This design was run with a modified .lib file in place of the original IHP SG13G2 PDK's. Gate delays, capacitances and power were changed (see the excerpt below), so these are not the results of the original IHP SG13G2. The PDK's .lef, .gds and wire RC files are unchanged.

### src/rtl/calc_seq_ctrl.sv
// Multi-pass sequencer that time-shares an external W-bit adder to run
// 2W-bit ADD/SUB and WxW unsigned MUL, capturing sum/carry once per cycle.
//
// state  | meaning
// -------+-------------------------------------------------------------
// IDLE   | waiting for i_start; adder inputs driven to 0
// LO     | low-word pass (a_lo + b_lo, or a_lo + ~b_lo with local +1)
// HI     | high-word pass (a_hi + b_hi, or a_hi + ~b_hi)
// CORR   | propagate low-word carry into the high word (res_hi + 1)
// MUL    | one shift-add pass per cycle, W passes in total
// DONE   | o_done pulse; result and flags valid, back to IDLE next edge
module calc_seq_ctrl #(
    parameter int W = 4
) (
    input  logic           i_clk,
    input  logic           i_reset_n,
    input  logic           i_start,
    input  logic [1:0]     i_op,
    input  logic [2*W-1:0] i_a,
    input  logic [2*W-1:0] i_b,
    output logic [W-1:0]   o_add_a,
    output logic [W-1:0]   o_add_b,
    output logic           o_add_mode,
    input  logic [W-1:0]   i_add_sum,
    input  logic           i_add_carry,
    output logic [2*W-1:0] o_result,
    output logic           o_carry,
    output logic           o_err,
    output logic           o_busy,
    output logic           o_done
);

    localparam int CW = $clog2(W + 1);

    localparam logic [1:0] OP_ADD = 2'b00;
    localparam logic [1:0] OP_SUB = 2'b01;
    localparam logic [1:0] OP_MUL = 2'b10;

    typedef enum logic [2:0] {
        S_IDLE,
        S_LO,
        S_HI,
        S_CORR,
        S_MUL,
        S_DONE
    } state_t;

    state_t         state_q, state_d;
    logic [2*W-1:0] a_q, a_d;
    logic [2*W-1:0] b_q, b_d;
    logic [1:0]     op_q, op_d;
    logic [W-1:0]   res_lo_q, res_lo_d;
    logic [W-1:0]   res_hi_q, res_hi_d;
    logic           carry_lo_q, carry_lo_d;
    logic           carry_hi_q, carry_hi_d;
    logic           err_q, err_d;
    logic [W-1:0]   acc_hi_q, acc_hi_d;
    logic [W-1:0]   acc_lo_q, acc_lo_d;
    logic [CW-1:0]  cnt_q, cnt_d;

    logic [W-1:0]   add_a, add_b;
    logic [W-1:0]   lo_inc;
    logic [2*W:0]   mul_shift;
    logic           is_sub;

    assign is_sub    = (op_q == OP_SUB);
    assign lo_inc    = i_add_sum + {{(W-1){1'b0}}, 1'b1};
    assign mul_shift = {i_add_carry, i_add_sum, acc_lo_q} >> 1;

    always_ff @(posedge i_clk or negedge i_reset_n) begin
        if (!i_reset_n) begin
            state_q    <= S_IDLE;
            a_q        <= '0;
            b_q        <= '0;
            op_q       <= '0;
            res_lo_q   <= '0;
            res_hi_q   <= '0;
            carry_lo_q <= 1'b0;
            carry_hi_q <= 1'b0;
            err_q      <= 1'b0;
            acc_hi_q   <= '0;
            acc_lo_q   <= '0;
            cnt_q      <= '0;
        end else begin
            state_q    <= state_d;
            a_q        <= a_d;
            b_q        <= b_d;
            op_q       <= op_d;
            res_lo_q   <= res_lo_d;
            res_hi_q   <= res_hi_d;
            carry_lo_q <= carry_lo_d;
            carry_hi_q <= carry_hi_d;
            err_q      <= err_d;
            acc_hi_q   <= acc_hi_d;
            acc_lo_q   <= acc_lo_d;
            cnt_q      <= cnt_d;
        end
    end

    always_comb begin
        state_d    = state_q;
        a_d        = a_q;
        b_d        = b_q;
        op_d       = op_q;
        res_lo_d   = res_lo_q;
        res_hi_d   = res_hi_q;
        carry_lo_d = carry_lo_q;
        carry_hi_d = carry_hi_q;
        err_d      = err_q;
        acc_hi_d   = acc_hi_q;
        acc_lo_d   = acc_lo_q;
        cnt_d      = cnt_q;
        add_a      = '0;
        add_b      = '0;

        case (state_q)
            S_IDLE: begin
                if (i_start) begin
                    a_d        = i_a;
                    b_d        = i_b;
                    op_d       = i_op;
                    res_lo_d   = '0;
                    res_hi_d   = '0;
                    carry_lo_d = 1'b0;
                    carry_hi_d = 1'b0;
                    err_d      = 1'b0;
                    acc_hi_d   = '0;
                    acc_lo_d   = i_b[W-1:0];
                    cnt_d      = '0;
                    case (i_op)
                        OP_ADD, OP_SUB: state_d = S_LO;
                        OP_MUL:         state_d = S_MUL;
                        default: begin
                            err_d   = 1'b1;
                            state_d = S_DONE;
                        end
                    endcase
                end
            end
            S_LO: begin
                add_a = a_q[W-1:0];
                add_b = is_sub ? ~b_q[W-1:0] : b_q[W-1:0];
                // SUB folds its +1 here: a sum of all-ones becomes a carry
                if (is_sub) begin
                    res_lo_d   = lo_inc;
                    carry_lo_d = (&i_add_sum) | i_add_carry;
                end else begin
                    res_lo_d   = i_add_sum;
                    carry_lo_d = i_add_carry;
                end
                state_d = S_HI;
            end
            S_HI: begin
                add_a      = a_q[2*W-1:W];
                add_b      = is_sub ? ~b_q[2*W-1:W] : b_q[2*W-1:W];
                res_hi_d   = i_add_sum;
                carry_hi_d = i_add_carry;
                state_d    = carry_lo_q ? S_CORR : S_DONE;
            end
            S_CORR: begin
                add_a      = res_hi_q;
                add_b      = {{(W-1){1'b0}}, 1'b1};
                res_hi_d   = i_add_sum;
                carry_hi_d = carry_hi_q | i_add_carry;
                state_d    = S_DONE;
            end
            S_MUL: begin
                add_a    = acc_hi_q;
                add_b    = acc_lo_q[0] ? a_q[W-1:0] : '0;
                acc_hi_d = mul_shift[2*W-1:W];
                acc_lo_d = mul_shift[W-1:0];
                cnt_d    = cnt_q + CW'(1);
                if (cnt_q == CW'(W - 1)) begin
                    res_hi_d = mul_shift[2*W-1:W];
                    res_lo_d = mul_shift[W-1:0];
                    state_d  = S_DONE;
                end
            end
            S_DONE: begin
                state_d = S_IDLE;
            end
            default: begin
                state_d = S_IDLE;
            end
        endcase
    end

    assign o_add_a    = add_a;
    assign o_add_b    = add_b;
    assign o_add_mode = 1'b0;
    assign o_result   = {res_hi_q, res_lo_q};
    assign o_carry    = carry_hi_q;
    assign o_err      = err_q;
    assign o_busy     = (state_q != S_IDLE);
    assign o_done     = (state_q == S_DONE);

endmodule
### config.mk
export PLATFORM = ihp-sg13g2
export DESIGN_NAME = calc_seq_ctrl
export DESIGN_NICKNAME = d
export VERILOG_FILES = /design/src/rtl/calc_seq_ctrl.sv
export SDC_FILE = /design/constraint.sdc
export NUM_CORES = 1
export LEC_CHECK = 0
export BUFFER_PORTS_ARGS = -buffer_cell sg13g2_buf_2
export CAP_MARGIN = 20
export CELL_PAD_IN_SITES_DETAIL_PLACEMENT = 1
export CELL_PAD_IN_SITES_GLOBAL_PLACEMENT = 2
export CORE_MARGIN = 22
export CORE_UTILIZATION = 37
export DETAILED_ROUTE_END_ITERATION = 8
export GPL_TIMING_DRIVEN = 0
export LIB_FILES = /design/modified/sg13g2_stdcell_typ_1p20V_25C.lib
export PLACE_DENSITY_LB_ADDON = 0.1
export SLEW_MARGIN = 20
export SYNTH_ARGS = -nofsm -noshare
export SYNTH_HDL_FRONTEND = slang
export SYNTH_SLANG_ARGS = --single-unit
### constraint.sdc
create_clock -name i_clk -period 0.8 [get_ports i_clk]
set_input_delay 0.04 -clock i_clk [delete_from_list [all_inputs] [get_ports i_clk]]
set_output_delay 0.04 -clock i_clk [all_outputs]
set_load 0.02 [all_outputs]
### ihp-sg13g2_excerpts/config.mk
# Excerpt of ihp-sg13g2/config.mk
# The design's config.mk overrides what is set with ?=.
export DONT_USE_CELLS += \
sg13g2_lgcp_1 \
sg13g2_sighold \
sg13g2_slgcp_1 \
sg13g2_dfrbp_2
export IO_PLACER_V ?= Metal2
export IO_PLACER_H ?= Metal3
export CORE_MARGIN ?= 17.5
export PLACE_DENSITY ?= 0.65
export MIN_ROUTING_LAYER    ?= Metal2
export MAX_ROUTING_LAYER    ?= Metal5
### ihp-sg13g2_excerpts/tech.lef
# Excerpt of ihp-sg13g2/lef/sg13g2_tech.lef
LAYER Metal2
  TYPE ROUTING ;
  DIRECTION VERTICAL ;
  PITCH 0.48 ;
  WIDTH 0.20 ;
END Metal2
LAYER Metal3
  TYPE ROUTING ;
  DIRECTION HORIZONTAL ;
  PITCH 0.42 ;
  WIDTH 0.20 ;
END Metal3
LAYER Metal4
  TYPE ROUTING ;
  DIRECTION VERTICAL ;
  PITCH 0.48 ;
  WIDTH 0.20 ;
END Metal4
LAYER Metal5
  TYPE ROUTING ;
  DIRECTION HORIZONTAL ;
  PITCH 0.42 ;
  WIDTH 0.20 ;
END Metal5
# Excerpt of ihp-sg13g2/lef/sg13g2_stdcell.lef
SITE CoreSite
  CLASS CORE ;
  SIZE 0.48 BY 3.78 ;
END CoreSite
### ihp-sg13g2_excerpts/setRC.tcl
# Excerpt of ihp-sg13g2/setRC.tcl
# kohm/um and pF/um, for estimates until the routed wires are extracted.
set_layer_rc -layer Metal2 -resistance 2.53519E-03 -capacitance 1.69121E-04
set_layer_rc -layer Metal3 -resistance 1.54329E-03 -capacitance 1.82832E-04
set_layer_rc -layer Metal4 -resistance 6.31424E-04 -capacitance 1.66454E-04
set_layer_rc -layer Metal5 -resistance 6.84051E-04 -capacitance 8.57431E-05
set_wire_rc -signal -resistance 2.07259E-03 -capacitance 1.73072E-04
set_wire_rc -clock -resistance 2.48603E-03 -capacitance 1.44812E-04
### ihp-sg13g2_excerpts/modified/cells.lib
/* modified .lib: these are not the original PDK's values */
/* Excerpt of the modified library that the flow read. It holds, for a selection of cell families,
   the type with the most total area after synthesis of the first run. Some cells of the worst setup
   path after synthesis of the first run are included. Delay tables are given for some arcs of that
   path, cut to the rows and columns near its slews and loads. Where several tables fit an arc's
   edges, the slowest sets its delay; tables that set no delay on this path are left out. The other
   tables are samples, cut to their first index points. Other cells, attributes and tables are
   omitted. */
/* /design/modified/sg13g2_stdcell_typ_1p20V_25C.lib (modified) */
library (sg13g2_stdcell_typ_1p20V_25C) {
  delay_model : table_lookup;
  capacitive_load_unit (1,pf);
  leakage_power_unit : "1pW";
  time_unit : "1ns";
  voltage_unit : "1V";
  nom_voltage : 1.2;
  power_lut_template (POWER_7x7ds1) {
    variable_1 : input_transition_time;
    variable_2 : total_output_net_capacitance;
  }
  lu_table_template (TIMING_DELAY_7x7ds1) {
    variable_1 : input_net_transition;
    variable_2 : total_output_net_capacitance;
  }
  power_lut_template (passive_POWER_7x1ds1) {
    variable_1 : input_transition_time;
  }
  cell (sg13g2_a21oi_1) {
    area : 9.072;
    pin (Y) {
      direction : "output";
      function : "!((A1*A2)+B1)";
      timing () {
        related_pin : "A2";
        timing_sense : negative_unate;
        timing_type : combinational;
        cell_fall (TIMING_DELAY_7x7ds1) {
          index_1 ("0.0186, 0.0966");
          index_2 ("0.001, 0.0234");
          values ( \
            "0.029734, 0.0940052", \
            "0.0493171, 0.119396" \
          );
        }
      }
    }
    pin (A1) {
      direction : "input";
      capacitance : 0.00262211;
    }
    pin (A2) {
      direction : "input";
      capacitance : 0.00265306;
    }
    pin (B1) {
      direction : "input";
      capacitance : 0.00250411;
    }
  }
  cell (sg13g2_a22oi_1) {
    area : 10.8486;
    cell_leakage_power : 61.1006;
    pin (Y) {
      direction : "output";
      function : "!((A1*A2)+(B1*B2))";
      internal_power () {
        related_pin : "B2";
        rise_power (POWER_7x7ds1) {
          index_1 ("0.0186, 0.0966");
          index_2 ("0.001, 0.0234, 0.039");
          values ( \
            "0.00498604, 0.00545686, 0.00543413", \
            "0.0044758, 0.00502117, 0.00513758" \
          );
        }
      }
    }
    pin (A1) {
      direction : "input";
      capacitance : 0.00270014;
    }
    pin (A2) {
      direction : "input";
      capacitance : 0.00269325;
    }
    pin (B1) {
      direction : "input";
      capacitance : 0.00264295;
    }
    pin (B2) {
      direction : "input";
      capacitance : 0.00262339;
    }
  }
  cell (sg13g2_and2_1) {
    area : 9.072;
    cell_leakage_power : 71.5572;
    pin (X) {
      direction : "output";
      function : "(A*B)";
      timing () {
        related_pin : "A";
        timing_sense : positive_unate;
        timing_type : combinational;
        cell_rise (TIMING_DELAY_7x7ds1) {
          index_1 ("0.0186, 0.0966");
          index_2 ("0.001, 0.0234, 0.039");
          values ( \
            "0.0358006, 0.0729443, 0.0965439", \
            "0.0531831, 0.0908523, 0.114411" \
          );
        }
      }
    }
    pin (A) {
      direction : "input";
      capacitance : 0.00200862;
    }
    pin (B) {
      direction : "input";
      capacitance : 0.00200353;
    }
  }
  cell (sg13g2_buf_2) {
    area : 9.072;
    pin (X) {
      direction : "output";
      function : "A";
      timing () {
        related_pin : "A";
        timing_sense : positive_unate;
        timing_type : combinational;
        cell_rise (TIMING_DELAY_7x7ds1) {
          index_1 ("0.0186, 0.0966");
          index_2 ("0.001, 0.0468");
          values ( \
            "0.0532649, 0.119892", \
            "0.088833, 0.156487" \
          );
        }
      }
    }
    pin (A) {
      direction : "input";
      capacitance : 0.00267165;
    }
  }
  cell (sg13g2_buf_8) {
    area : 23.5872;
    cell_leakage_power : 422.541;
    pin (X) {
      direction : "output";
      function : "A";
    }
    pin (A) {
      direction : "input";
      capacitance : 0.0087371;
    }
  }
  cell (sg13g2_dfrbpq_1) {
    area : 48.9888;
    cell_leakage_power : 413.518;
    pin (Q) {
      direction : "output";
      function : "IQ";
      timing () {
        related_pin : "CLK";
        timing_sense : non_unate;
        timing_type : rising_edge;
        cell_fall (TIMING_DELAY_7x7ds1) {
          index_1 ("0.0186, 0.0966");
          index_2 ("0.001, 0.0234");
          values ( \
            "0.123428, 0.167294", \
            "0.153515, 0.197482" \
          );
        }
      }
    }
    pin (CLK) {
      direction : "input";
      capacitance : 0.00276968;
      internal_power () {
        rise_power (passive_POWER_7x1ds1) {
          index_1 ("0.0186, 0.0966, 0.174");
          values ( \
            "0.0169016, 0.0163106, 0.016351" \
          );
        }
      }
    }
    pin (D) {
      direction : "input";
      capacitance : 0.00141962;
    }
    pin (RESET_B) {
      direction : "input";
      capacitance : 0.00508666;
    }
    ff (IQ,IQN) {
      clear : "RESET_B'";
      clocked_on : "CLK";
      next_state : "D";
    }
  }
  cell (sg13g2_inv_1) {
    area : 5.4432;
    cell_leakage_power : 42.8422;
    pin (Y) {
      direction : "output";
      function : "!(A)";
      timing () {
        related_pin : "A";
        timing_sense : negative_unate;
        timing_type : combinational;
        cell_rise (TIMING_DELAY_7x7ds1) {
          index_1 ("0.0186, 0.0966");
          index_2 ("0.001, 0.0234, 0.039");
          values ( \
            "0.0164518, 0.0679175, 0.10251", \
            "0.0318667, 0.101903, 0.137874" \
          );
        }
      }
    }
    pin (A) {
      direction : "input";
      capacitance : 0.00312552;
    }
  }
  cell (sg13g2_mux2_1) {
    area : 18.144;
    cell_leakage_power : 192.144;
    pin (X) {
      direction : "output";
      function : "(!S*A0)+(S*A1)";
      timing () {
        related_pin : "S";
        timing_sense : negative_unate;
        timing_type : combinational;
        when : "(A0 * !A1)";
        cell_fall (TIMING_DELAY_7x7ds1) {
          index_1 ("0.0186, 0.0966, 0.174");
          index_2 ("0.001, 0.0234, 0.039");
          values ( \
            "0.0970249, 0.143279, 0.168568", \
            "0.120394, 0.166598, 0.191972", \
            "0.135286, 0.181407, 0.206886" \
          );
        }
      }
      internal_power () {
        related_pin : "S";
        rise_power (POWER_7x7ds1) {
          index_1 ("0.0186, 0.0966");
          index_2 ("0.001, 0.0234, 0.039");
          values ( \
            "0.0154305, 0.0160775, 0.0161243", \
            "0.0152752, 0.0158894, 0.0159887" \
          );
        }
      }
    }
    pin (A0) {
      direction : "input";
      capacitance : 0.00266933;
    }
    pin (A1) {
      direction : "input";
      capacitance : 0.00276923;
    }
    pin (S) {
      direction : "input";
      capacitance : 0.0048483;
    }
  }
  cell (sg13g2_nand2_1) {
    area : 7.2576;
    cell_leakage_power : 47.9349;
    pin (Y) {
      direction : "output";
      function : "!(A*B)";
      timing () {
        related_pin : "A";
        timing_sense : negative_unate;
        timing_type : combinational;
        cell_rise (TIMING_DELAY_7x7ds1) {
          index_1 ("0.0186, 0.0966, 0.174");
          index_2 ("0.001, 0.0234, 0.039");
          values ( \
            "0.0140852, 0.0538534, 0.0806595", \
            "0.0270975, 0.0802981, 0.10806", \
            "0.0335912, 0.101251, 0.132329" \
          );
        }
      }
    }
    pin (A) {
      direction : "input";
      capacitance : 0.00317452;
    }
    pin (B) {
      direction : "input";
      capacitance : 0.00327593;
    }
  }
  cell (sg13g2_nor2_1) {
    area : 7.2576;
    cell_leakage_power : 68.8265;
    pin (Y) {
      direction : "output";
      function : "!(A+B)";
      timing () {
        related_pin : "A";
        timing_sense : negative_unate;
        timing_type : combinational;
        cell_rise (TIMING_DELAY_7x7ds1) {
          index_1 ("0.0186, 0.0966, 0.174");
          index_2 ("0.001, 0.0234");
          values ( \
            "0.0360752, 0.148709", \
            "0.0564251, 0.175474", \
            "0.0674825, 0.198829" \
          );
        }
      }
    }
    pin (A) {
      direction : "input";
      capacitance : 0.00276702;
    }
    pin (B) {
      direction : "input";
      capacitance : 0.00265634;
    }
  }
  cell (sg13g2_o21ai_1) {
    area : 9.072;
    cell_leakage_power : 68.3856;
    pin (Y) {
      direction : "output";
      function : "!((A1+A2)*B1)";
      timing () {
        related_pin : "B1";
        timing_sense : negative_unate;
        timing_type : combinational;
        when : "(!A1 * A2)";
        cell_rise (TIMING_DELAY_7x7ds1) {
          index_1 ("0.0186, 0.0966");
          index_2 ("0.001, 0.0234, 0.039");
          values ( \
            "0.0149404, 0.0592019, 0.0890061", \
            "0.0284954, 0.0839359, 0.114388" \
          );
        }
      }
    }
    pin (A1) {
      direction : "input";
      capacitance : 0.00340527;
    }
    pin (A2) {
      direction : "input";
      capacitance : 0.00337401;
    }
    pin (B1) {
      direction : "input";
      capacitance : 0.00324173;
    }
  }
  cell (sg13g2_or2_1) {
    area : 9.072;
    cell_leakage_power : 93.0649;
    pin (X) {
      direction : "output";
      function : "(A+B)";
      timing () {
        related_pin : "A";
        timing_sense : positive_unate;
        timing_type : combinational;
        cell_rise (TIMING_DELAY_7x7ds1) {
          index_1 ("0.0186, 0.0966");
          index_2 ("0.001, 0.0234, 0.039");
          values ( \
            "0.0529847, 0.115001, 0.155828", \
            "0.0879186, 0.150426, 0.191303" \
          );
        }
      }
    }
    pin (A) {
      direction : "input";
      capacitance : 0.00232062;
    }
    pin (B) {
      direction : "input";
      capacitance : 0.00215929;
    }
  }
  cell (sg13g2_tielo) {
    area : 7.2576;
    cell_leakage_power : 42.229;
    pin (L_LO) {
      direction : "output";
      function : "0";
    }
  }
  cell (sg13g2_xor2_1) {
    area : 14.5152;
    cell_leakage_power : 85.0158;
    pin (X) {
      direction : "output";
      function : "(A^B)";
      timing () {
        related_pin : "A";
        timing_sense : non_unate;
        timing_type : combinational;
        cell_rise (TIMING_DELAY_7x7ds1) {
          index_1 ("0.0186, 0.0966, 0.174");
          index_2 ("0.001, 0.0234, 0.039");
          values ( \
            "0.0393466, 0.127747, 0.188292", \
            "0.0585175, 0.149924, 0.210666", \
            "0.0702495, 0.168592, 0.229843" \
          );
        }
      }
    }
    pin (A) {
      direction : "input";
      capacitance : 0.00574527;
    }
    pin (B) {
      direction : "input";
      capacitance : 0.00513561;
    }
  }
}
Results with the modified .lib:
After elaboration in Yosys (flattened, before gate mapping)
Cells that the tools add are included.

operators by class
  muxes and demuxes = 26
  add/sub/neg operators = 2
  reductions and logical operators = 19
  eq/ne operators = 11
  bitwise gates (word level) = 4

operator list
  kind                                                                   number
  4-bit two-way mux                                                      8
  4-bit one-hot mux with 4 select lines                                  2
  4-bit one-hot mux with 3 select lines                                  2
  4-bit one-hot mux with 2 select lines                                  2
  3-bit one-hot mux with 5 select lines                                  1
  3-bit two-way mux                                                      4
  3-bit one-hot mux with 2 select lines                                  2
  3-bit nonzero test                                                     4
  2-bit AND reduction                                                    5
  3-bit by 2-bit equality test with 1-bit output, second input constant  3
  4-bit inverter                                                         2
  3-bit equality test, second input constant                             2
  3-bit AND reduction                                                    2
  4-bit by 1-bit adder with 4-bit output, second input constant          1
  2-bit by 1-bit equality test with 1-bit output, second input constant  2
  2-bit inequality test, second input constant                           2
  4-bit AND reduction                                                    1
  2-bit nonzero test                                                     2
  2-bit OR reduction                                                     2
  3-bit by 1-bit adder with 3-bit output, second input constant          1
  3-bit by 1-bit equality test with 1-bit output, second input constant  1
  3-bit zero test                                                        1
  1-bit two-way mux                                                      3
  1-bit one-hot mux with 3 select lines                                  1
  5 further kinds                                                        6

storage, ports and cells
  input port bits = 26
  bits in registers = 43
  output and inout port bits = 21
  word-level logic and storage cells = 74

Depth between registers and ports, before layout
Gate-level depths: netlist of the first run.

  depth after elaboration = 5
  mapped depth = 7
  depth with buffers taken out = 5

Least setup slack after synthesis of the first run
OpenSTA, ideal clock, no wires.

  path type = reg2reg
  start point = register state_q[0]
  end point = register res_lo_q[3]
  stages on the path, launching flop included = 7
  data arrival time = 561 ps
  slack = 144 ps
  library setup time = 95 ps
  clock period less this slack = 656 ps
  data required time = 705 ps
  buffers on the path = 2
  cell sequence = dfrbpq_1 buf_8 nor2_1 a21oi_1 o21ai_1 buf_2 mux2_1

between the ends
  longest elaborated chain between the ends = 3
  elaborated cells on any way between the ends = 8
  those cells by class = eq/ne (4); mux (1); reduce/logical (3)

ends and longest elaborated chain
  what                                                                          line  source
  start, declared                                                               48    state_t state_q, state_d;
  start signal, assigned                                                        85    state_q <= state_d;
  3-bit equality test (tied with other cells)                                   116   case (state_q)
  2-bit inequality test (no source line) or 3-bit nonzero test (tied branches)  n/a
  3-bit AND reduction (no source line)                                          n/a
  end signal, assigned                                                          89    res_lo_q <= res_lo_d;
  end, declared                                                                 52    logic [W-1:0] res_lo_q, res_lo_d;

Parallel ways exist; a longest one is shown, timed or not.
A chain may end at the register's enable or synchronous reset.

Worst setup path in the final report of the first run
  start point = register state_q[2]
  end point = output port o_add_a[3]

between the ends
  longest elaborated chain between the ends = 2
  elaborated cells on any way between the ends = 5
  those cells by class = eq/ne (4); mux (1)

ends and longest elaborated chain
  what                                         line  source
  3-bit equality test (tied with other cells)  116
  4-bit one-hot mux with 4 select lines *      116
  end, declared                                21    output logic [W-1:0] o_add_a,

Every way passes the cells marked *; elsewhere a longest branch is shown, timed or not.

The excerpt's cells in the synthesized netlist of the first run
cells by type
  cell type         number  area (um2)
  dfrbpq_1          43      2106.5
  mux2_1            21      381.0
  a22oi_1           23      249.5
  o21ai_1           27      244.9
  nand2_1           31      225.0
  buf_8             7       165.1
  xor2_1            8       116.1
  nor2_1            11      79.8
  a21oi_1           8       72.6
  inv_1             13      70.8
  and2_1            4       36.3
  buf_2             4       36.3
  or2_1             1       9.1
  tielo             1       7.3
  other types (11)  26      279.4
  all cells         228     4079.7

Slew, load and delay along the worst setup path after synthesis of the first run
OpenSTA, ideal clock, no wires.

start of the path
  path type = reg2reg
  launch clock arrival = 0.0000 ns

arcs
  cell type  arc     transitions  input slew (ns)  fanout  load (pF)  arc delay (ns)  arrival at the output (ns)
  dfrbpq_1   CLK->Q  rise->fall   0.0000           2       0.0139     0.1415          0.1415
  buf_8      A->X    fall->fall   0.0412           10      0.0327     0.0808          0.2223
  nor2_1     A->Y    fall->rise   0.0270           2       0.0060     0.0637          0.2860
  a21oi_1    A2->Y   rise->fall   0.0592           1       0.0032     0.0464          0.3324
  o21ai_1    B1->Y   fall->rise   0.0294           1       0.0027     0.0203          0.3527
  buf_2      A->X    rise->rise   0.0381           7       0.0256     0.0981          0.4508
  mux2_1     S->X    rise->fall   0.0601           1       0.0014     0.1104          0.5612

end of the path
  data arrival time = 0.5612 ns
  data required time = 0.7052 ns
  slack = 0.1440 ns

Results with the modified .lib:
==> flow_metrics.tcl, run 1 <==
set metrics [dict create \
    max_slew_margin_pct 90.2 \
    hold_viol 0 \
    dpl.hpwl_um 7570 \
    drt-metal2-wl_um 5290 \
    netlist_area_mm2 0.00408 \
    path_clk_slew_ns 0.04 \
    peakVddDrop_v 0.0503 \
    synth_xor_area_share_pct 4.27 \
    drv_slew 0 \
    status "complete, but fails checks" \
    port-buffer-count 45 \
    cts_max_level 3 \
    p_leak_nw 228 \
    ys_seq_elements 43 \
    grt_pass1_vias 2296 \
    period_needed_ns 0.966 \
    skew_ns 0.00252 \
    setup_violations 13 \
    grt_overflow 0 \
    initial_core_util_pct 38.2 \
    final_nets 378 \
    synth_compound_area_share_pct 14.8 \
    crit_fanout 7 \
    cts.sinks 43 \
    syn_nets 254 \
    hold_depth 3 \
    worst_setup_path_start_kind "flip-flop" \
    grt_antenna_before_repair 0 \
    maxCapViolations 0 \
    max_freq_ghz 1.03 \
    synth_cell_types 25 \
    die_h_um 149 \
    drt-total-wl_um 10300 \
    synthCells 228 \
    path_class "flip-flop to primary output" \
    synth.area.mux_share_pct 9.34 \
    viasPerCell 5.79 \
    ys.flop_type "dfrbpq_1" \
    place_congestion 0.505 \
    period_share_pct 121 \
    critPathSlowestCell "dfrbpq_2" \
    cp_cell_sequence "buf_8 -> buf_16 -> nor2b_2 -> buf_2 -> buf_8 -> a22oi_1 -> o21ai_1 -> buf_2" \
    netlist_top_cells_count "dfrbpq_1 (43), nand2_1 (31), o21ai_1 (27), a22oi_1 (23), mux2_1 (21)" \
    grt_usage_pct 6.53 \
    rr_endpoint "res_lo_q[3]" \
    arrival_ns 0.93 \
    drv_fanout 0 \
    die_area_mm2 0.0222 \
    tightest_slew_ns 0.247 \
    drc 0 \
    cellPowerDensity_mw_per_mm2 2460 \
    grt_max_degree 9 \
    post-place-ws_ns -0.388 \
    dr.pass1.iters 4 \
    worstSetupEndpointType "primary output" \
    tap-cell-count 0 \
    synth_area_leaders "dfrbpq_1 (52%), mux2_1 (9.3%), a22oi_1 (6.1%)" \
    max_stage_delay_ns 0.15 \
    whs_ns 0.0220 \
    synth_comb_area_leader "compound AO/OA/AOI/OAI gates" \
    synth_most_common_cell "dfrbpq_1" \
    clockBufferDepth 2 \
    holdPathEnd "acc_hi_q[0]" \
    drive_gt1_share_pct 31.3 \
    metal3_length_um 4850 \
    path_delay_family "buffers and inverters" \
    hold_start "i_add_sum[1]" \
    cts_tree "done" \
    synth-simple-area-share_pct 12.5 \
    grt_pass1_wl_um 15500 \
    yosysWarnings 1 \
    setup_slack_ns -0.166 \
    r2r-start "state_q[1]" \
    clk_latency_ns 0.22 \
    diodes 0 \
    clockRootBuffer "buf_4" \
    yosysTopAreaCellShare_pct 51.6 \
    p_total_w 0.0145 \
    post-route-util_pct 55.4 \
    hold_path.class "input port to flip-flop" \
    rrSetupSlack_ns -0.11 \
    vias 2057 \
    rows 27 \
    ys_seq_area_share_pct 51.6 \
    rsz0062_at_grt "true" \
    synthToLayoutAreaGrowth_pct 44.9 \
    route.detailed.wl_per_inst_um 29.1 \
    cts-buffers-inserted 9 \
    drt-initial-drc-count 68 \
    violations "setup timing" \
    worstPathRequired_ns 0.76 \
    yosys.area.top_type "dfrbpq_1" \
    tns_ns -1.42 \
    worst-path-buf-inv 5 \
    ant_nets 0 \
    syn_area_per_cell_um2 17.9 \
    core_region_area_mm2 0.0107 \
    ff2ff_path_depth 8 \
    ios 47 \
    die_w_um 149 \
    metal4_length_um 182 \
]
[sequential cells by signal (all words and copies together), names as in the netlist]
register,cells
acc_hi_q,4
cnt_q,3
acc_lo_q,4
o_carry,1
a_q,8
o_err,1
state_q,3
b_q,8
carry_lo_q,1
op_q,2
res_hi_q,4
res_lo_q,4
[metal layers]
layer / up-vias / GRT usage [%] / part of all wire, %
Metal2: 948 / 15.2 / 51
Metal5: - / 0 / 0
Metal1: 1078 / - / -
Metal3: 31 / 11.3 / 47
Metal4: 0 / 0.0422 / 1.8
[stage by stage]
step	instance area, µm²	instances
floorplan	4080	228
global placement	4490	273
detailed placement	4610	290
CTS	5610	347
global route	5910	355
finish	5910	355
[final cells by class]
cell class	instances	area [µm²]
Fill cell	681	4770
Clock inverter	5	27.2
Multi-Input combinational cell	158	1750
Tie cell	1	7.26
Buffer	13	269
Clock buffer	9	131
Timing Repair Buffer	113	1540
Inverter	13	72.6
Sequential cell	43	2110
[what timing repair did]
item,CTS,global route
endpoints found under the hold margin,23,1
setup buffers,22,10
resized for setup,52,30
pin swaps,9,8
hold buffers,21,1
setup endpoints to repair,44,44
[tightest hold or removal path: stages]
cell     delay, ns
buf_2         0.09
a22oi_1       0.06
inv_1         0.02
[how the worst max path moves through the flow]
stage / slack [ns] / end / depth (start not counted) / start
final: -0.17 / o_add_a[3] / 8 / state_q[2]
after global routing: -0.23 / o_add_a[3] / 8 / state_q[2]
after CTS: -0.20 / o_add_b[1] / 9 / state_q[2]
after detailed placement: -0.39 / acc_lo_q[2] / 9 / state_q[2]
after global placement: -0.03 / res_lo_q[2] / 5 / state_q[1]
after floorplan: 0.14 / res_lo_q[3] / 6 / state_q[0]
[report_power, final]
part	total, W	switching (W)	internal, W
clock network	0.00106	0.000514	0.000543
registers	0.00697	0.000442	0.00653
logic	0.00652	0.00232	0.00420
total	0.0145	0.00328	0.0113
[cell usage in the layout, fill, tap and decap left out, types with 3 or more instances in the layout]
cell	count
a21o_1	3
a21oi_1	3
a21oi_2	5
a22oi_1	23
buf_1	28
buf_16	7
buf_2	48
buf_4	9
buf_8	21
dfrbpq_1	40
dfrbpq_2	3
dlygate4sd3_1	22
inv_1	17
mux2_1	21
nand2_1	29
nand2_2	3
nand2b_1	3
nand3_1	5
nor2_1	5
nor2_2	8
o21ai_1	27
xnor2_1	4
xor2_1	8
[cell families after synthesis]
logic type      count (synthesis)
buf+inv                        26
mux                            21
xor+xnor                       12
compound gates                 61
other cells                     1
simple gates                   64
flops                          43
Power figures use the tool's default switching activity.
==> run 2, diff against run 1 <==
--- a/config.mk
+++ b/config.mk
@@ -9,7 +9,6 @@
 export CAP_MARGIN = 20
 export CELL_PAD_IN_SITES_DETAIL_PLACEMENT = 1
 export CELL_PAD_IN_SITES_GLOBAL_PLACEMENT = 2
-export CORE_MARGIN = 22
 export CORE_UTILIZATION = 37
 export DETAILED_ROUTE_END_ITERATION = 8
 export GPL_TIMING_DRIVEN = 0
Results with the modified .lib:
==> run 2 against run 1 <==
Net effect:
- the flow still finishes with violations (setup timing)
- design area is 1.3% higher
- sequential power hardly changed
- power is 0.57% higher
- non-clock buffer count is 9 higher
- flip-flop and latch count stayed put
- hold slack worse by 0.0035 ns
- via count is 1.0% higher
- routed wire length is 0.54% lower
- die area is 12% lower
- clock-buffer cell count stayed put
- critical endpoint unchanged
- largest power group unchanged
==> flow_metrics.tcl, run 2 (synthesis gave the netlist of run 1 again) <==
set metrics [dict create \
    status "complete, but fails checks" \
    violations "setup timing" \
    grt_pass1_vias 2256 \
    seqCellArea_mm2 0.00211 \
    drive_gt1_share_pct 31.6 \
    fillCellCount 688 \
    ios 47 \
    cts.sinks 43 \
    path_class "flip-flop to primary output" \
    final_nets 387 \
    die_area_mm2 0.0196 \
    drt-initial-drc-count 92 \
    tightest_slew_ns 0.240 \
    cts_tree "done" \
    drc 0 \
    period_needed_ns 0.963 \
    ant_nets 0 \
    pwr-share-seq_pct 47.7 \
    grt_antenna_before_repair 0 \
    viasPerCell 5.71 \
    layout_commonest_cell "buf_2" \
    clockRootBuffer "buf_4" \
    post-route-util_pct 56.1 \
    initial_core_util_pct 38.2 \
    peakVddDrop_v 0.0246 \
    die_h_um 140 \
    drv_fanout 0 \
    grt_overflow 0 \
    tap-cell-count 0 \
    pwr-share-comb_pct 44.9 \
    grt_max_degree 9 \
    crit_fanout 7 \
    vias 2078 \
    die_w_um 140 \
    intPower_w 0.0113 \
    synthToLayoutAreaGrowth_pct 46.8 \
    diodes 0 \
    worstPathRequired_ns 0.76 \
    core_region_area_mm2 0.0107 \
    max_slew_margin_pct 90.4 \
    tns_ns -2.14 \
    clk_latency_ns 0.22 \
    multiInputGateArea_mm2 0.00173 \
    rows 27 \
    cellPowerDensity_mw_per_mm2 2440 \
    drv_slew 0 \
    grt_pass1_wl_um 15600 \
    period_share_pct 120 \
    skew_ns 0.00627 \
    worst_setup_path_start_kind "flip-flop" \
    setup_violations 38 \
    place_congestion 0.494 \
    max_stage_delay_ns 0.16 \
    p_total_w 0.0146 \
    arrival_ns 0.92 \
    clockBufferDepth 2 \
    layout_common_cells "buf_2 (55), dfrbpq_1 (40), nand2_1 (29), buf_1 (29), o21ai_1 (27)" \
    setup_slack_ns -0.163 \
    cts-buffers-inserted 9 \
    whs_ns 0.0185 \
    grt_usage_pct 7.26 \
    reg.largest.list "a_q (8), b_q (8)" \
    critPathSlowestCell "dfrbpq_2" \
    hold_path.class "input port to flip-flop" \
    max_freq_ghz 1.04 \
    dr.pass1.iters 4 \
    rsz0062_at_grt "true" \
    drt-total-wl_um 10300 \
    worst-path-buf-inv 5 \
    path_delay_family "buffers and inverters" \
    p_sw_share_pct 22.7 \
    p_leak_nw 223 \
    power.switching_w 0.00332 \
    cp_cell_sequence "buf_8 -> buf_16 -> nor2b_2 -> buf_8 -> buf_16 -> a22oi_1 -> o21ai_1 -> buf_2" \
    worstSetupEndpointType "primary output" \
    route.detailed.wl_per_inst_um 28.2 \
    pwr-share-clk_pct 7.4 \
    hold_viol 0 \
    cts_max_level 3 \
    post-place-ws_ns -0.392 \
    path_clk_slew_ns 0.05 \
    port-buffer-count 45 \
    dpl.hpwl_um 7360 \
    maxCapViolations 0 \
]
## run 2: cell count changes in the layout (fill, tap and decap cells not counted)
cell and delta:
a21oi_1 +2, a21oi_2 -2, and2_1 -1, and2_2 +1, buf_1 +1, buf_2 +7
buf_8 +1, inv_2 -1, inv_4 +1, nor2_1 +3, nor2_2 -3
## run 2: through the flow
step / area [µm²] / cells
floorplan: 4080 / 228
global placement: 4490 / 273
detailed placement: 4600 / 289
CTS: 5660 / 353
global route: 5990 / 364
finish: 5990 / 364
## run 2: layout make-up
cell class / count / share of cell area, %
inverter: 13 / 1.27
clock inverter: 5 / 0.454
tie: 1 / 0.121
clock buffer: 9 / 2.18
timing repair buffer: 122 / 27.1
buffer: 13 / 4.72
multi-input combinational: 158 / 28.9
sequential: 43 / 35.3
## run 2: path summary, 6_finish.rpt
path                         startpoint          end  slack (ns)  cells past startpoint
setup / recovery             state_q[2]   o_add_a[3]       -0.16                      8
setup reg to reg             state_q[2]       b_q[4]       -0.06                      8
max in group asynchronous     i_reset_n       a_q[3]        0.12                      4
min in group asynchronous     i_reset_n   state_q[2]        0.19                      2
hold reg to reg             acc_lo_q[0]  acc_lo_q[0]        0.21                      2
hold / removal             i_add_sum[2]  acc_hi_q[1]        0.02                      3
## run 2: power groups by stage
stage                     logic [W]  clock network (W)  registers (W)
after floorplan             0.00313                  0        0.00695
after global placement      0.00422                  0        0.00699
after global routing        0.00697            0.00119        0.00706
after detailed placement    0.00438                  0        0.00701
final                       0.00657            0.00108        0.00698
after CTS                   0.00571            0.00110        0.00697
## run 2: what timing repair did
action	4_1_cts	5_1_grt
endpoints found under the setup margin	56	44
gates resized for setup	52	38
hold buffers	22	0
setup buffers	29	15
gates cloned	0	0
hold endpoints to repair	24	0
pin swaps	16	20
## run 2: worst reg2reg max path, stage delays in order (launching register included)
cell and delay, ns:
dfrbpq_2 0.16, buf_8 0.07, buf_16 0.07, buf_1 0.06
nor2_2 0.07, nand2_2 0.08, buf_8 0.10, buf_16 0.07
mux2_1 0.09
## run 2: metal layers
layer	GRT usage, %	up-vias	wire [µm]
Metal1	-	1098	-
Metal2	17.8	952	5400
Metal3	11.9	26	4760
Metal4	0	2	109
Metal5	0	-	2
==> run 3, diff against run 2 <==
--- a/config.mk
+++ b/config.mk
@@ -14,6 +14,7 @@
 export GPL_TIMING_DRIVEN = 0
 export LIB_FILES = /design/modified/sg13g2_stdcell_typ_1p20V_25C.lib
 export PLACE_DENSITY_LB_ADDON = 0.1
+export RECOVER_POWER = 25
 export SLEW_MARGIN = 20
 export SYNTH_ARGS = -nofsm -noshare
 export SYNTH_HDL_FRONTEND = slang
Results with the modified .lib:
==> run 3 against run 2 <==
Net effect:
- the run still ends with setup timing unresolved
- register-to-register slack about the same
- die area unchanged
- non-clock buffer count unchanged
- hold slack unchanged
- clock-buffer cell count unchanged
- clock skew unchanged
- utilization about the same
- worst setup slack unchanged
- clock power about the same
- flip-flop and latch count unchanged
==> flow_metrics.tcl, run 3 (synthesis gave the netlist of run 1 again) <==
set metrics [dict create \
    ios 47 \
    path_class "flip-flop to primary output" \
    metal3_length_um 4750 \
    period_needed_ns 0.963 \
    grt_usage_pct 7.26 \
    grt_pass1_wl_um 15600 \
    layout_common_cells "buf_2 (54), dfrbpq_1 (40), buf_1 (30)" \
    die_w_um 140 \
    dpl.hpwl_um 7360 \
    rows 27 \
    drv_slew 0 \
    clockBufferDepth 2 \
    dp_cells 289 \
    drive_gt1_share_pct 31.3 \
    rrSetupSlack_ns -0.06 \
    post-place-ws_ns -0.392 \
    worst_setup_path_start_kind "flip-flop" \
    drt-total-wl_um 10300 \
    violations "setup timing" \
    max_slew_margin_pct 90.4 \
    cts.sinks 43 \
    grt_pass1_vias 2256 \
    rr_endpoint "b_q[4]" \
    drt-initial-drc-count 92 \
    cts-buffers-inserted 9 \
    grt_overflow 0 \
    initial_core_util_pct 38.2 \
    r2r-start "state_q[2]" \
    clockRootBuffer "buf_4" \
    final_nets 387 \
    path_clk_slew_ns 0.05 \
    p_leak_nw 223 \
    worstSetupEndpointType "primary output" \
    ff2ff_path_depth 8 \
    cellPowerDensity_mw_per_mm2 2440 \
    place_congestion 0.494 \
    route.detailed.wl_per_inst_um 28.2 \
    grt_antenna_before_repair 0 \
    holdPathEnd "acc_hi_q[1]" \
    tap-cell-count 0 \
    max_freq_ghz 1.04 \
    core_region_area_mm2 0.0107 \
    reg.largest.list "a_q (8), b_q (8)" \
    die_h_um 140 \
    vias 2077 \
    hold_start "i_add_sum[2]" \
    hold_viol 0 \
    setup_slack_ns -0.163 \
    maxCapViolations 0 \
    drc 0 \
    crit_fanout 7 \
    clk_latency_ns 0.22 \
    dr.pass1.iters 4 \
    port-buffer-count 45 \
    die_area_mm2 0.0196 \
    hold_depth 3 \
    arrival_ns 0.92 \
    maxUsedRoutingLayer "Metal5" \
    tightest_slew_ns 0.240 \
    drt-metal2-wl_um 5400 \
    metal4_length_um 109 \
    peakVddDrop_v 0.0246 \
    cts_tree "done" \
    layout_commonest_cell "buf_2" \
    status "complete, but fails checks" \
    cts_max_level 3 \
    skew_ns 0.00627 \
    synthToLayoutAreaGrowth_pct 46.8 \
    hold_path.class "input port to flip-flop" \
    diodes 0 \
    grt_max_degree 9 \
    viasPerCell 5.71 \
    drv_fanout 0 \
    ant_nets 0 \
    setup_violations 38 \
    worstPathRequired_ns 0.76 \
    instances_no_fill 364 \
    rsz0062_at_grt "true" \
    period_share_pct 120 \
]
[run 3: changes by cell type in the layout (fill, tap and decap cells not counted)]
cell | previous run | this run
buf_2 | 55 | 54
buf_1 | 29 | 30
[run 3: worst max-delay path by stage]
stage,to,cells past startpoint,from
3_5_place_dp,acc_lo_q[2],9,state_q[2]
4_1_cts,o_add_b[0],9,state_q[2]
6_report,o_add_a[3],8,state_q[2]
2_1_floorplan,res_lo_q[3],6,state_q[0]
5_1_grt,o_add_a[0],8,state_q[2]
3_3_place_gp,res_lo_q[2],5,state_q[1]
[run 3: metal layers]
| layer | vias to the layer above | GRT usage (%) |
|---|---|---|
| Metal5 | - | 0 |
| Metal4 | 2 | 0 |
| Metal3 | 26 | 11.9 |
| Metal2 | 951 | 17.8 |
| Metal1 | 1098 | - |
[run 3: per-stage QoR]
step,cell area [µm²],utilization (%),total power (W),setup TNS (ns),hold WS (ns)
after floorplan,4080,-,0.0101,0,0.106
after global placement,4490,42.0,0.0112,-0.0767,0.188
after detailed placement,4600,43.1,0.0114,-11.96,0.190
after CTS,5660,53.0,0.0138,-2.27,0.00650
after global routing,5990,56.1,0.0152,-4.36,0.00595
final,5990,56.1,0.0146,-2.14,0.0185
[run 3: cell type report]
cell class | instances | area [µm²]
clock inverters | 5 | 27.2
flip-flops and latches | 43 | 2110
multi-input cells | 158 | 1730
tie cells | 1 | 7.26
inverters | 13 | 76.2
fillers | 688 | 4690
clock buffers | 9 | 131
plain buffers | 13 | 283
repair buffers | 122 | 1620
[run 3: power by group]
part / switching, W / internal (W)
registers: 0.000452 / 0.00653
logic: 0.00233 / 0.00424
clock network: 0.000540 / 0.000544
total: 0.00332 / 0.0113
[run 3: repair_timing]
item,4_1_cts,5_1_grt
gates resized for setup,52,38
hold buffers,22,0
setup buffers,29,15
pin swaps,16,20
endpoints found under the hold margin,24,0
setup endpoints to repair,56,44
[run 3: worst max-delay path, cell delays in order, from the launching register on]
cell and delay (ns):
dfrbpq_2 0.16, buf_8 0.07, buf_16 0.07, nor2b_2 0.06, buf_8 0.08, buf_16 0.06
a22oi_1 0.04, o21ai_1 0.06, buf_2 0.10
